[src/rtl/fetch_sequencer.sv]
// rtl/fetch_sequencer.sv - instruction fetch sequencer: PC, instruction register, issue handshake, jump/redirect/halt
module fetch_sequencer #(
  parameter int          ADDR_W  = 5,
  parameter int          DATA_W  = 32,
  parameter logic [4:0]  JMP_OP  = 5'b11000,
  parameter logic [4:0]  HALT_OP = 5'b11111,
  parameter int          CNT_W   = 16
) (
  input  logic              clk,
  input  logic              rst_n,
  input  logic              start,
  output logic [ADDR_W-1:0] pc_addr,
  input  logic [DATA_W-1:0] instr_in,
  output logic [DATA_W-1:0] ir_out,
  output logic              ir_valid,
  input  logic              ir_ready,
  input  logic              br_valid,
  input  logic [ADDR_W-1:0] br_target,
  output logic              halted,
  output logic              busy,
  output logic              pc_wrapped,
  output logic [CNT_W-1:0]  instr_count
);

  typedef enum logic [1:0] {
    S_IDLE  = 2'd0,
    S_FETCH = 2'd1,
    S_ISSUE = 2'd2,
    S_HALT  = 2'd3
  } state_t;

  state_t              r_state;
  logic [ADDR_W-1:0]   r_pc;
  logic [DATA_W-1:0]   r_ir;
  logic                r_ir_valid;
  logic                r_halted;
  logic                r_busy;
  logic                r_wrapped;
  logic [CNT_W-1:0]    r_count;

  logic [ADDR_W-1:0]   w_pc_inc;
  logic                w_pc_at_max;
  logic                w_accept;
  logic [4:0]          w_opcode;

  assign w_pc_inc    = r_pc + 1'b1;
  assign w_pc_at_max = (r_pc == {ADDR_W{1'b1}});
  assign w_accept    = r_ir_valid & ir_ready;
  assign w_opcode    = r_ir[DATA_W-1 -: 5];

  // Fetch/issue state machine; all outputs are registered here.
  always_ff @(posedge clk or negedge rst_n) begin
    if (!rst_n) begin
      r_state    <= S_IDLE;
      r_pc       <= '0;
      r_ir       <= '0;
      r_ir_valid <= 1'b0;
      r_halted   <= 1'b0;
      r_busy     <= 1'b0;
      r_wrapped  <= 1'b0;
      r_count    <= '0;
    end else begin
      case (r_state)
        S_IDLE, S_HALT: begin
          r_ir_valid <= 1'b0;
          if (start) begin
            r_pc      <= '0;
            r_wrapped <= 1'b0;
            r_count   <= '0;
            r_halted  <= 1'b0;
            r_busy    <= 1'b1;
            r_state   <= S_FETCH;
          end
        end
        S_FETCH: begin
          if (br_valid) begin
            r_pc       <= br_target;
            r_ir_valid <= 1'b0;
          end else begin
            r_ir       <= instr_in;
            r_pc       <= w_pc_inc;
            r_ir_valid <= 1'b1;
            r_state    <= S_ISSUE;
            if (w_pc_at_max) r_wrapped <= 1'b1;
          end
        end
        S_ISSUE: begin
          // An instruction accepted alongside a redirect still retires.
          if (w_accept) r_count <= r_count + 1'b1;
          if (br_valid) begin
            r_pc       <= br_target;
            r_ir_valid <= 1'b0;
            r_state    <= S_FETCH;
          end else if (w_accept) begin
            if (w_opcode == JMP_OP) begin
              r_pc       <= r_ir[ADDR_W-1:0];
              r_ir_valid <= 1'b0;
              r_state    <= S_FETCH;
            end else if (w_opcode == HALT_OP) begin
              r_ir_valid <= 1'b0;
              r_halted   <= 1'b1;
              r_busy     <= 1'b0;
              r_state    <= S_HALT;
            end else begin
              r_ir    <= instr_in;
              r_pc    <= w_pc_inc;
              if (w_pc_at_max) r_wrapped <= 1'b1;
            end
          end
        end
        default: begin
          r_state    <= S_IDLE;
          r_ir_valid <= 1'b0;
          r_busy     <= 1'b0;
          r_halted   <= 1'b0;
        end
      endcase
    end
  end

  assign pc_addr     = r_pc;
  assign ir_out      = r_ir;
  assign ir_valid    = r_ir_valid;
  assign halted      = r_halted;
  assign busy        = r_busy;
  assign pc_wrapped  = r_wrapped;
  assign instr_count = r_count;

endmodule

[config.mk]
export PLATFORM = asap7
export DESIGN_NAME = fetch_sequencer
export DESIGN_NICKNAME = d
export VERILOG_FILES = /design/src/rtl/fetch_sequencer.sv
export SDC_FILE = /design/constraint.sdc
export NUM_CORES = 1
export LEC_CHECK = 0
export ABC_AREA = 1
export BUFFER_PORTS_ARGS = -buffer_cell BUFx2_ASAP7_75t_R
export CORE_MARGIN = 1
export CORE_UTILIZATION = 60
export CORNER = WC
export CTS_CLUSTER_SIZE = 14
export DETAILED_ROUTE_END_ITERATION = 7
export GPL_TIMING_DRIVEN = 0
export PLACE_DENSITY = 0.95
export REMOVE_ABC_BUFFERS = 1
export SKIP_CTS_REPAIR_TIMING = 1
export SYNTH_ARGS = -nofsm -noshare
export SYNTH_HDL_FRONTEND = slang
export SYNTH_SLANG_ARGS = --single-unit
export TNS_END_PERCENT = 20
[constraint.sdc]
# times in ps, capacitances in fF
create_clock -name clk -period 770 [get_ports clk]
set_input_delay 38.5 -clock clk [delete_from_list [all_inputs] [get_ports clk]]
set_output_delay 38.5 -clock clk [all_outputs]
set_load 5 [all_outputs]
Word level (Yosys, flattened, before mapping)
Index checks and enable logic that the tools add are counted.
{"block": "word_totals", "ff_bits": 59, "out_inout_bits": 57}
{"block": "classes", "reduce_logical": 11, "n_bitwise": 1, "addsub": 2, "n_eq_ne": 16, "mux": 47}
{"op": "2-to-1 mux 32 bit", "count": 5}
{"op": "case mux 32 bit (2 select lines)", "count": 1}
{"op": "2-to-1 mux 16 bit", "count": 2}
{"op": "case mux 16 bit (2 select lines)", "count": 1}
{"op": "2-to-1 mux 5 bit", "count": 6}
{"op": "2-to-1 mux 1 bit", "count": 20}
{"op": "AND reduction 6 bit", "count": 3}
{"op": "adder 16 x 1 -> 16 bit (second input constant)", "count": 1}
{"op": "equality test 5 bit (second input constant)", "count": 3}
{"op": "case mux 5 bit (3 select lines)", "count": 1}
{"op": "inequality test 2 bit (second input constant)", "count": 7}
{"op": "2-to-1 mux 2 bit", "count": 6}
{"op": "inequality test 4 bit (second input constant)", "count": 2}
{"op": "case mux 1 bit (3 select lines)", "count": 2}
{"op": "case mux 2 bit (3 select lines)", "count": 1}
{"op": "AND reduction 3 bit", "count": 2}
{"op": "adder 5 x 1 -> 5 bit (second input constant)", "count": 1}
{"op": "equality test 2 bit (second input constant)", "count": 2}
{"op": "case mux 1 bit (2 select lines)", "count": 2}
{"op": "AND reduction 4 bit", "count": 1}
{"op": "nonzero test 2 bit", "count": 2}
{"op": "inequality test 3 bit (second input constant)", "count": 1}
{"op": "equality test 2 x 1 -> 1 bit (second input constant)", "count": 1}
{"op": "logical NOT 2 bit", "count": 1}
{"op": "other kinds (3)", "count": 3}

Longest topological paths before layout
Gate-level depths: netlist of run 1.
{"block": "logic_depth", "ltp_word": 7, "mapped_depth": 8, "mapped_depth_nobuf": 8}

Worst setup path before layout of run 1
Ideal clock, no wire load.
{"block": "synth_timing", "kind": "register -> register", "start": "reg r_ir[27], in the netlist ir_out[27]", "end": "reg r_ir[29], in the netlist ir_out[29]", "setup_slack_ps": 343.0, "t_required_ps": 733.5, "setup_time_ps": 36.5, "stages_incl_launch_ff": 8, "arrival_ps": 390.5, "path_cell_list": "DFFASRHQNx1 -> INVx2 -> NAND2x1 -> OR3x1 -> AOI21x1 -> BUFx2 -> OAI21x1 -> OAI21x1"}
{"block": "synth_between", "elab_chain_cells": 3, "word_cells_on_any_way": 5, "cone_classes": "4 x eq/ne; 1 x reduce/logical"}
{"item": "start, declared", "line_no": "34", "source": "logic [DATA_W-1:0] r_ir;"}
{"item": "start signal, assigned", "line_no": "80", "source": "r_ir <= instr_in;"}
{"item": "start signal, assigned", "line_no": "105", "source": "r_ir <= instr_in;"}
{"item": "equality test 5 bit, on equally long branches", "line_no": "99, 95"}
{"item": "inequality test 2 bit (no line)"}
{"item": "AND reduction 6 bit (no line) (*)"}
Mark *: on every way between the ends. The rest lies on a longest branch, timed or not.
A chain may end at the register's enable or synchronous reset.

Worst setup path in the final report of run 1
{"block": "layout_timing", "start": "reg r_state[1]", "end": "reg r_count[13], in the netlist instr_count[13]"}
{"block": "layout_between", "elab_chain_cells": 4, "word_cells_on_any_way": 9, "cone_classes": "4 x eq/ne; 1 x mux; 4 x reduce/logical"}
{"item": "start, declared", "line_no": "32", "source": "state_t r_state;"}
{"item": "start signal, assigned", "line_no": "54", "source": "r_state <= S_IDLE;"}
{"item": "start signal, assigned", "line_no": "72", "source": "r_state <= S_FETCH;"}
{"item": "start signal, assigned", "line_no": "83", "source": "r_state <= S_ISSUE;"}
{"item": "equality test 2 bit or logical NOT 2 bit (tied branches)", "line_no": "63", "source": "case (r_state)"}
{"item": "OR reduction 2 bit", "line_no": "63"}
{"item": "inequality test 2 bit (no line) or nonzero test 2 bit (tied branches)"}
{"item": "AND reduction 3 bit (no line)"}
{"item": "end signal, assigned", "line_no": "89", "source": "if (w_accept) r_count <= r_count + 1'b1;"}
{"item": "end, declared", "line_no": "39", "source": "logic [CNT_W-1:0] r_count;"}
Parallel ways exist; a longest one is shown, timed or not.

==> run summary, run 1 <==
minimum clock period = 567 ps
Total Wirelength = 1280 µm
final critical-path share of the clock period = 73.6%
area grow syn2layout = 35.1%
cell taking the most area after synthesis = DFFASRHQNx1
DP HPWL = 857 µm
Setup crit start = r_state[1]
Initial Util = 62.6%
R2R Path Start = r_state[1]
Bufs on Longest Clock Path = 2
core area = 86.8 µm²
Clk network pwr share = 10.3%
status = complete, no violations
Min Hold Slack = 8.81 ps
vias in the first global route = 3985
Critical Path RT = 836 ps
Tot Pwr = 0.426 mW
Final ANT Viol Nets = 0
RSZ-0062 raised after global routing = false
Layout Nets = 700
final setup TNS = 0 ps
family with the most delay on the worst path = simple AND/OR/NAND/NOR gates
CP bufs+invs = 0
count of final setup violators = 0
PD cells = 5810 mW/mm²
drt via density = 6.19
largest net degree at the start of global routing = 33
TritonCTS buffer count = 9
number of max-cap violations = 0
register area share after synthesis = 41.2%
CP Launch Type = register
#FFs+latches synth = 59
Worst Tran Pin Value = 270 ps
Clock Latency Late Sink = 96 ps
wire per inst = 1.74 µm
first-pass GRT wire length = 1790 µm
Hold Path Class = input pin to register
Critical Path AT = 632 ps
# IOs = 99
DIE AREA = 132 µm²
Vias = 4528
P_sw = 0.220 mW
most common cell after layout, fill and taps aside = BUFx2
Die W = 11.5 µm
crit end category = register
commonest non-fill, non-tap cells in the layout = 182 x BUFx2, 101 x INVx1, 87 x OAI21x1, 59 x DFFASRHQNx1, 59 x TIEHIx1
Power Internal = 0.205 mW
top-area cell type share of the netlist area = 41.2%
final worst slack = 203 ps
Fill cells = 326
Reg clk slew, reported paths = 48 ps
switching portion of total power = 51.8%
CTS tree = built
Root Driver = BUFx2
1st-iter DRT viols = 83
RD Place Congestion = 0.565
H-tree depth = 3
Die Span Y = 11.5 µm
critical path's slowest cell = DFFASRHQNx1
share of post-route cells with drive strength above 1 = 35.3%
Slew Viols, Final = 0
Core Util, Final = 84.5%
unique cell type count in the Yosys netlist = 26
worst slack, placed = 205 ps
peak supply drop = 2.80 mV
diodes inserted = 0
Port Buf Inserts = 98
Rel. slew slack = 15.7%
critical path's most frequent cell = NAND2x1
leakage power total = 732 nW
crit-path max FO = 14
Synth Cell Area = 54.3 µm²
fmax = 1760 MHz
Mean Syn Cell Area = 0.129 µm²
FP Rows = 34
top cells by area, synth = DFFASRHQNx1 41%, OAI21x1 19%, INVx1 8.2%
total gr overflow = 0
kind of critical path = register to register
All-Layer GR Usage = 10.2%
hold_sp = br_target[2]
Post-Synthesis Cells = 420
yosys warns = 1
Seq pwr share = 27.1%
DRC = 0
worst clock skew = 12.1 ps
Largest stage delay, worst path = 122 ps
DR pass1 iterations = 3
crit path cell chain = XNOR2x2 > NAND2x1 > NAND2x1 > NAND3x1 > OAI21x1 > NOR2x1
final hold violation count = 0
Combinational Power Share = 62.7%
clk sinks = 59
cell type report:
class / count / area (µm²) / area share (%)
Multi-Input combinational cell: 239 / 25.9 / 35.3
Sequential cell: 59 / 22.4 / 30.5
Timing Repair Buffer: 181 / 14.4 / 19.6
Inverter: 109 / 4.88 / 6.66
Tie cell: 59 / 2.58 / 3.52
Tap cell: 68 / 1.98 / 2.70
Clock buffer: 12 / 0.977 / 1.33
Clock inverter: 4 / 0.306 / 0.418
cells by family after synthesis:
family          count (synthesis)  synth area share, %
xor+xnor                        4                 1.18
compound gates                128                 26.8
flops                          59                 41.2
buf+inv                       121                 11.0
simple gates                  107                 19.7
other cells                     1               0.0806
through the flow:
stage,cells,area (µm²)
2_1_floorplan,466,55.7
3_3_place_gp,632,64.8
3_5_place_dp,641,66.6
4_1_cts,657,67.9
5_1_grt,731,73.3
6_report,731,73.3
flip-flops by register name, indices dropped and copies added, names as in the netlist:
| register | cells |
|---|---|
| busy | 1 |
| pc_addr | 5 |
| ir_out | 32 |
| instr_count | 16 |
| r_state | 2 |
| halted | 1 |
| pc_wrapped | 1 |
| ir_valid | 1 |
power groups by stage:
| stage | Combinational (mW) | Sequential (mW) | Clock, mW |
|---|---|---|---|
| 2_1_floorplan | 0.199 | 0.114 | 0 |
| 3_3_place_gp | 0.244 | 0.116 | 0 |
| 3_5_place_dp | 0.258 | 0.116 | 0 |
| 4_1_cts | 0.258 | 0.114 | 0.0432 |
| 5_1_grt | 0.278 | 0.117 | 0.0455 |
| 6_report | 0.267 | 0.115 | 0.0437 |
Yosys cell counts:
library cell	count
INVx1	102
OAI21x1	87
DFFASRHQNx1	59
NAND2x1	35
NOR2x1	28
AOI21x1	16
AO21x1	14
AND2x2	12
NAND3x1	12
OA21x2	8
BUFx2	7
INVx2	7
AND3x1	6
NOR3x1	4
BUFx6f	3
OR2x2	3
OR3x1	3
AND4x1	2
AOI211x1	2
BUFx3	2
XNOR2x2	2
XOR2x2	2
NAND2x2	1
NOR2x2	1
OAI22x1	1
TIEHIx1	1
tightest hold or removal path, cell delays in order:
cell and delay, ps:
BUFx2 23, OR2x2 34, NAND2x1 21, OAI21x1 15
metal layers:
metal	vias up	routed length [µm]	track usage, %	part of all wire [%]
M1	1718	-	-	-
M2	2376	374	21.0	29
M3	373	680	20.4	53
M4	61	170	5.11	13
M5	0	50	3.49	3.9
M6	0	0	0	0
M7	-	0	0	0
worst paths after layout:
kind,end,slack (ps),cells past startpoint
setup / recovery,instr_count[13],203,6
hold / removal,pc_addr[2],9,4
setup reg to reg,instr_count[13],203,6
hold reg to reg,pc_wrapped,86,1
max in group asynchronous,instr_count[6],655,6
min in group asynchronous,instr_count[12],23,5
No activity file was read; power rests on OpenSTA's default activity.
==> run 2: changes to the inputs <==
Settings changed: ABC_AREA 1 to 0, CORE_UTILIZATION 60 to 55, PLACE_DENSITY 0.95 to 0.9.
Clock period 770 ps to 530 ps, I/O delays scaled along.
==> run summary, run 2 <==
status = complete, no violations
max reg flops = 32 (unchanged)
Synth Cell Area = 52.4 µm² (-3.5%)
area grow syn2layout = 33.5%
Post-synth top cells = 66 x INVx1, 59 x DFFASRHQNx1, 45 x NAND2x1
Cell Area, Placed = 63.0 µm² (-5.4%)
diodes inserted = 0 (unchanged)
Worst Tran Pin Value = 187 ps (-82.9 ps)
Largest stage delay, worst path = 163 ps (+41 ps)
Tot Pwr = 0.587 mW (+38%)
DIE AREA = 138 µm² (+4.4%)
Post-Synthesis Cells = 371 (-12%)
register area share after synthesis = 42.7% (+1.5 points)
final hold violation count = 0 (unchanged)
final critical-path share of the clock period = 96.4% (+23 points)
Root Driver = BUFx2
largest net degree at the start of global routing = 33 (unchanged)
peak supply drop = 3.10 mV (+11%)
Mean Syn Cell Area = 0.141 µm² (+9.3%)
count of final setup violators = 0 (unchanged)
post-route cell area = 69.9 µm² (-4.7%)
Port Buf Inserts = 98 (unchanged)
number of max-cap violations = 0 (unchanged)
ys async rst share = 100% (unchanged)
Reg clk slew, reported paths = 44 ps (-5 ps)
prevailing post-synth register cell = DFFASRHQNx1
total gr overflow = 0 (unchanged)
All-Layer GR Usage = 9.41% (-0.75 points)
Die W = 11.8 µm (+2.2%)
most common cell after layout, fill and taps aside = BUFx2
unique cell type count in the Yosys netlist = 40 (+54%)
Critical Path AT = 596 ps (-36 ps)
RD Place Congestion = 0.560 (-0.94%)
Critical Path RT = 615 ps (-220 ps)
yosys warns = 1 (unchanged)
crit-path max FO = 14 (unchanged)
minimum clock period = 511 ps (-55.7 ps)
first-pass GRT wire length = 1700 µm (-5.2%)
Layout Nets = 641 (-8.4%)
critical path's slowest cell = DFFASRHQNx1
core area = 91.9 µm² (+5.9%)
Total Wirelength = 1210 µm (-5.3%)
CTS tree = built
#FFs+latches synth = 59 (unchanged)
Final ANT Viol Nets = 0 (unchanged)
worst clock skew = 8.64 ps (-3.48 ps)
crit end category = register
top-count cell post-synth = INVx1
Slew Viols, Final = 0 (unchanged)
final worst slack = 19.1 ps (-184 ps)
Vias = 4391 (-3.0%)
wire per inst = 1.80 µm (+3.1%)
DP HPWL = 812 µm (-5.3%)
clk sinks = 59 (unchanged)
PD cells = 8390 mW/mm² (+45%)
DR pass1 iterations = 4 (+1)
DRC = 0 (unchanged)
leakage power total = 697 nW (-4.8%)
TritonCTS buffer count = 9 (unchanged)
worst slack, placed = 6.24 ps (-199 ps)
fmax = 1960 MHz (+11%)
Initial Util = 57.0% (-5.5 points)
cell taking the most area after synthesis = DFFASRHQNx1
Bufs on Longest Clock Path = 2 (unchanged)
Rel. slew slack = 41.6% (+26 points)
kind of critical path = register to register
FP Rows = 35 (+2.9%)
crit path cell chain = INVx1 > OR3x1 > OA22x2 > OA211x2 > AO21x1
RSZ-0062 raised after global routing = false
top-area cell type share of the netlist area = 42.7% (+1.5 points)
top cells by area, synth = DFFASRHQNx1 43%, OAI22x1 9.2%, NAND2x1 7.5%
Die Span Y = 11.8 µm (+2.2%)
drt via density = 6.53 (+5.5%)
1st-iter DRT viols = 127 (+53%)
commonest non-fill, non-tap cells in the layout = 181 x BUFx2, 65 x INVx1, 59 x DFFASRHQNx1, 59 x TIEHIx1, 45 x NAND2x1
Clock Latency Late Sink = 92 ps (-3 ps)
Hold Path Class = input pin to register
H-tree depth = 3 (unchanged)
# IOs = 99 (unchanged)
CP Launch Type = register
vias in the first global route = 3779 (-5.2%)
share of post-route cells with drive strength above 1 = 41.4% (+6.1 points)
-- run 2: changes by cell type after synthesis, moves of 6 or more --
cell / change
OR3x1: +16
AND5x1: +6
INVx1: -36
NAND2x1: +10
OAI21x1: -81
OA211x2: +10
OAI22x1: +32
NOR2x1: -17
NAND3x1: -12
AOI21x1: -12
-- run 2: cell families after synthesis --
group	Yosys count	share of synthesized area (%)
and+or+nand+nor	120	21.0
AOI/OAI and AO/OA	93	22.7
buffers and inverters	91	11.4
DFF	59	42.7
xor gates and xnor gates	7	2.17
other	1	0.0835
-- run 2: cell type report --
cell class | count | area, µm²
fill | 395 | 21.9
tap | 70 | 2.04
clock inverter | 1 | 0.0729
tie | 59 | 2.58
inverter | 68 | 3.02
sequential | 59 | 22.4
multi-input combinational | 221 | 24.1
clock buffer | 13 | 1.31
timing repair buffer | 181 | 14.4
-- run 2: metal layers --
metal	vias up	track usage, %	wire length (µm)
M1	1649	-	-
M2	2331	19.7	377
M3	366	18.4	612
M4	45	5.12	177
M5	0	3.21	41
M6	0	0	0
M7	-	0	0
-- run 2: worst max-delay path, delay by kind of cell, from the launching register on --
kind                   cells  cell delay (ps)
AOI/OAI and AO/OA          3              184
DFF                        1              163
buffers and inverters      1               79
and+or+nand+nor            1               77
-- run 2: worst paths after layout --
check	startpoint	endpoint	slack, ps	cells past startpoint
max	r_state[0]	pc_addr[2]	19	5
min	br_valid	ir_valid	4	3
max reg2reg	r_state[0]	pc_addr[2]	19	5
min reg2reg	ir_out[7]	ir_out[7]	82	1
max in group asynchronous	rst_n	ir_out[20]	403	6
min in group asynchronous	rst_n	instr_count[9]	21	5
-- run 2: stage by stage --
stage / util, % / hold slack (ps) / setup TNS [ps] / cells
CTS: 70.1 / -79.3 / 0 / 597
detailed placement: 68.6 / 30.0 / 0 / 583
global placement: 66.6 / 61.0 / -4947 / 574
floorplan: - / -1.75 / -2284 / 406
finish: 76.1 / 4.09 / 0 / 672
global route: 76.1 / 0.466 / 0 / 672
-- run 2: where the power goes --
part	total (mW)	switching, mW	leakage, nW	internal (mW)
Clock	0.0677	0.0351	22.3	0.0326
Sequential	0.192	0.0457	129	0.146
Combinational	0.327	0.199	546	0.127
==> run 3: changes to the inputs <==
Settings changed: CORE_UTILIZATION 55 to 59, PLACE_DENSITY 0.9 to 0.95.
Clock period 530 ps to 590 ps, I/O delays scaled along.
==> run summary, run 3 (synthesized netlist as in run 2, its figures left out) <==
CP Launch Type = register
Hold Path Class = input pin to register
H-tree depth = 3 (unchanged)
reg-to-reg endpoint = ir_out[29]
M3 routed WL = 714 µm (+17%)
max reg flops = 32 (unchanged)
switching portion of total power = 47.6% (-0.20 points)
status = complete, no violations
register area = 22.4 µm² (unchanged)
TritonCTS buffer count = 9 (unchanged)
largest net degree at the start of global routing = 33 (unchanged)
Root Driver = BUFx2
Fill cells = 373 (-5.6%)
first-pass GRT wire length = 1730 µm (+2.0%)
WL M4 = 180 µm (+1.7%)
clk sinks = 59 (unchanged)
Reg2Reg Depth = 4 (-1)
share of post-route cells with drive strength above 1 = 41.2% (-0.20 points)
core area = 86.3 µm² (-6.1%)
number of max-cap violations = 0 (unchanged)
peak supply drop = 3.29 mV (+6.3%)
leakage power total = 694 nW (-0.42%)
RSZ-0062 raised after global routing = false
total gr overflow = 0 (unchanged)
Critical Path AT = 634 ps (+38 ps)
drt via density = 6.84 (+4.6%)
Bufs on Longest Clock Path = 2 (unchanged)
Critical Path RT = 669 ps (+53 ps)
Vias = 4566 (+4.0%)
kind of critical path = register to register
RD Place Congestion = 0.554 (-1.1%)
placed cells = 580 (-0.51%)
Min Hold Slack = 6.93 ps (+2.85 ps)
fmax = 1800 MHz (-8.1%)
CTS tree = built
PD cells = 7760 mW/mm² (-7.5%)
Combinational Power Share = 55.0% (-0.7 points)
P_sw = 0.257 mW (-8.2%)
DIE AREA = 130 µm² (-5.6%)
Die Span Y = 11.4 µm (-2.9%)
final critical-path share of the clock period = 94.2% (-2.2 points)
diodes inserted = 0 (unchanged)
All-Layer GR Usage = 9.98% (+0.57 points)
DR pass1 iterations = 4 (unchanged)
commonest non-fill, non-tap cells in the layout = 180 x BUFx2, 65 x INVx1, 59 x DFFASRHQNx1, 59 x TIEHIx1, 45 x NAND2x1
vias in the first global route = 3823 (+1.2%)
setup slack, reg-to-reg = 34 ps (+15 ps)
crit-path max FO = 32 (+18)
FP Rows = 34 (-2.9%)
Clk network pwr share = 12.8% (+1.3 points)
Port Buf Inserts = 98 (unchanged)
# IOs = 99 (unchanged)
DP HPWL = 851 µm (+4.8%)
Power Internal = 0.283 mW (-7.5%)
Layout Nets = 638 (-0.47%)
Total Wirelength = 1340 µm (+11%)
Rel. slew slack = 0.730% (-41 points)
count of non-filler cells in the finished layout = 668 (-0.60%)
crit end category = register
Initial Util = 60.7% (+3.7 points)
count of final setup violators = 0 (unchanged)
DRC = 0 (unchanged)
Worst Tran Pin Value = 318 ps (+131 ps)
Setup crit start = r_state[0]
M2 WL = 398 µm (+5.6%)
1st-iter DRT viols = 78 (-39%)
worst clock skew = 7.76 ps (-0.884 ps)
wire per inst = 2.00 µm (+11%)
final hold violation count = 0 (unchanged)
minimum clock period = 556 ps (+44.9 ps)
Die W = 11.4 µm (-2.9%)
worst setup path endpoint = ir_out[29]
area grow syn2layout = 33.0%
R2R Path Start = r_state[0]
most common cell after layout, fill and taps aside = BUFx2
area of the multi-input gates = 24.0 µm² (-0.42%)
Clock Latency Late Sink = 91 ps (about the same)
Seq pwr share = 32.2% (-0.5 points)
Final ANT Viol Nets = 0 (unchanged)
Slew Viols, Final = 0 (unchanged)
Reg clk slew, reported paths = 45 ps (about the same)
run 3: cell types whose count changed in the layout (fill, tap and decap cells not counted):
cell,previous run,this run
BUFx2,181,180
BUFx8,1,3
BUFx12f,3,1
OA21x2,12,11
BUFx12,0,1
INVx3,1,0
run 3: layout make-up:
| class | count | area share (%) |
|---|---|---|
| Sequential cell | 59 | 32.1 |
| Tap cell | 68 | 2.85 |
| Timing Repair Buffer | 179 | 20.1 |
| Tie cell | 59 | 3.70 |
| Inverter | 68 | 4.33 |
| Clock buffer | 15 | 2.39 |
| Multi-Input combinational cell | 220 | 34.5 |
run 3: power by group through the flow:
stage / clock network, mW / registers (mW) / logic [mW]
6_report: 0.0692 / 0.174 / 0.298
5_1_grt: 0.0722 / 0.176 / 0.306
4_1_cts: 0.0690 / 0.171 / 0.284
3_5_place_dp: 0 / 0.173 / 0.284
3_3_place_gp: 0 / 0.172 / 0.274
2_1_floorplan: 0 / 0.167 / 0.217
run 3: worst min-delay path by stage:
stage	start	endpoint	cells after the start
2_1_floorplan	rst_n	busy	0
3_3_place_gp	instr_in[26]	ir_out[26]	3
3_5_place_dp	rst_n	pc_wrapped	1
4_1_cts	rst_n	pc_wrapped	1
5_1_grt	br_valid	ir_valid	3
6_report	br_valid	ir_valid	3
run 3: routing by layer:
| layer | up-vias | global-route usage (%) | share of wire (%) |
|---|---|---|---|
| M1 | 1642 | - | - |
| M7 | - | 0 | 0 |
| M5 | 0 | 3.30 | 3.1 |
| M6 | 0 | 0 | 0 |
| M2 | 2440 | 19.8 | 30 |
| M3 | 421 | 20.1 | 53 |
| M4 | 63 | 5.98 | 13 |
run 3: worst max-delay path, stage by stage (launching register included):
cell and delay (ps):
DFFASRHQNx1 167, INVx1 83, NAND2x1 60, OA21x2 160
OAI22x1 50
run 3: per-stage QoR:
step	TNS, ps	total power, mW	area [µm²]	util [%]	setup slack [ps]
after CTS	0	0.524	64.3	74.6	54.9
after global placement	-2707	0.446	61.1	70.8	-86.9
final	0	0.541	69.7	80.8	34.2
after floorplan	-364	0.384	52.0	-	-11.5
after global routing	0	0.554	69.7	80.8	27.2
after detailed placement	0	0.457	62.7	72.7	59.8
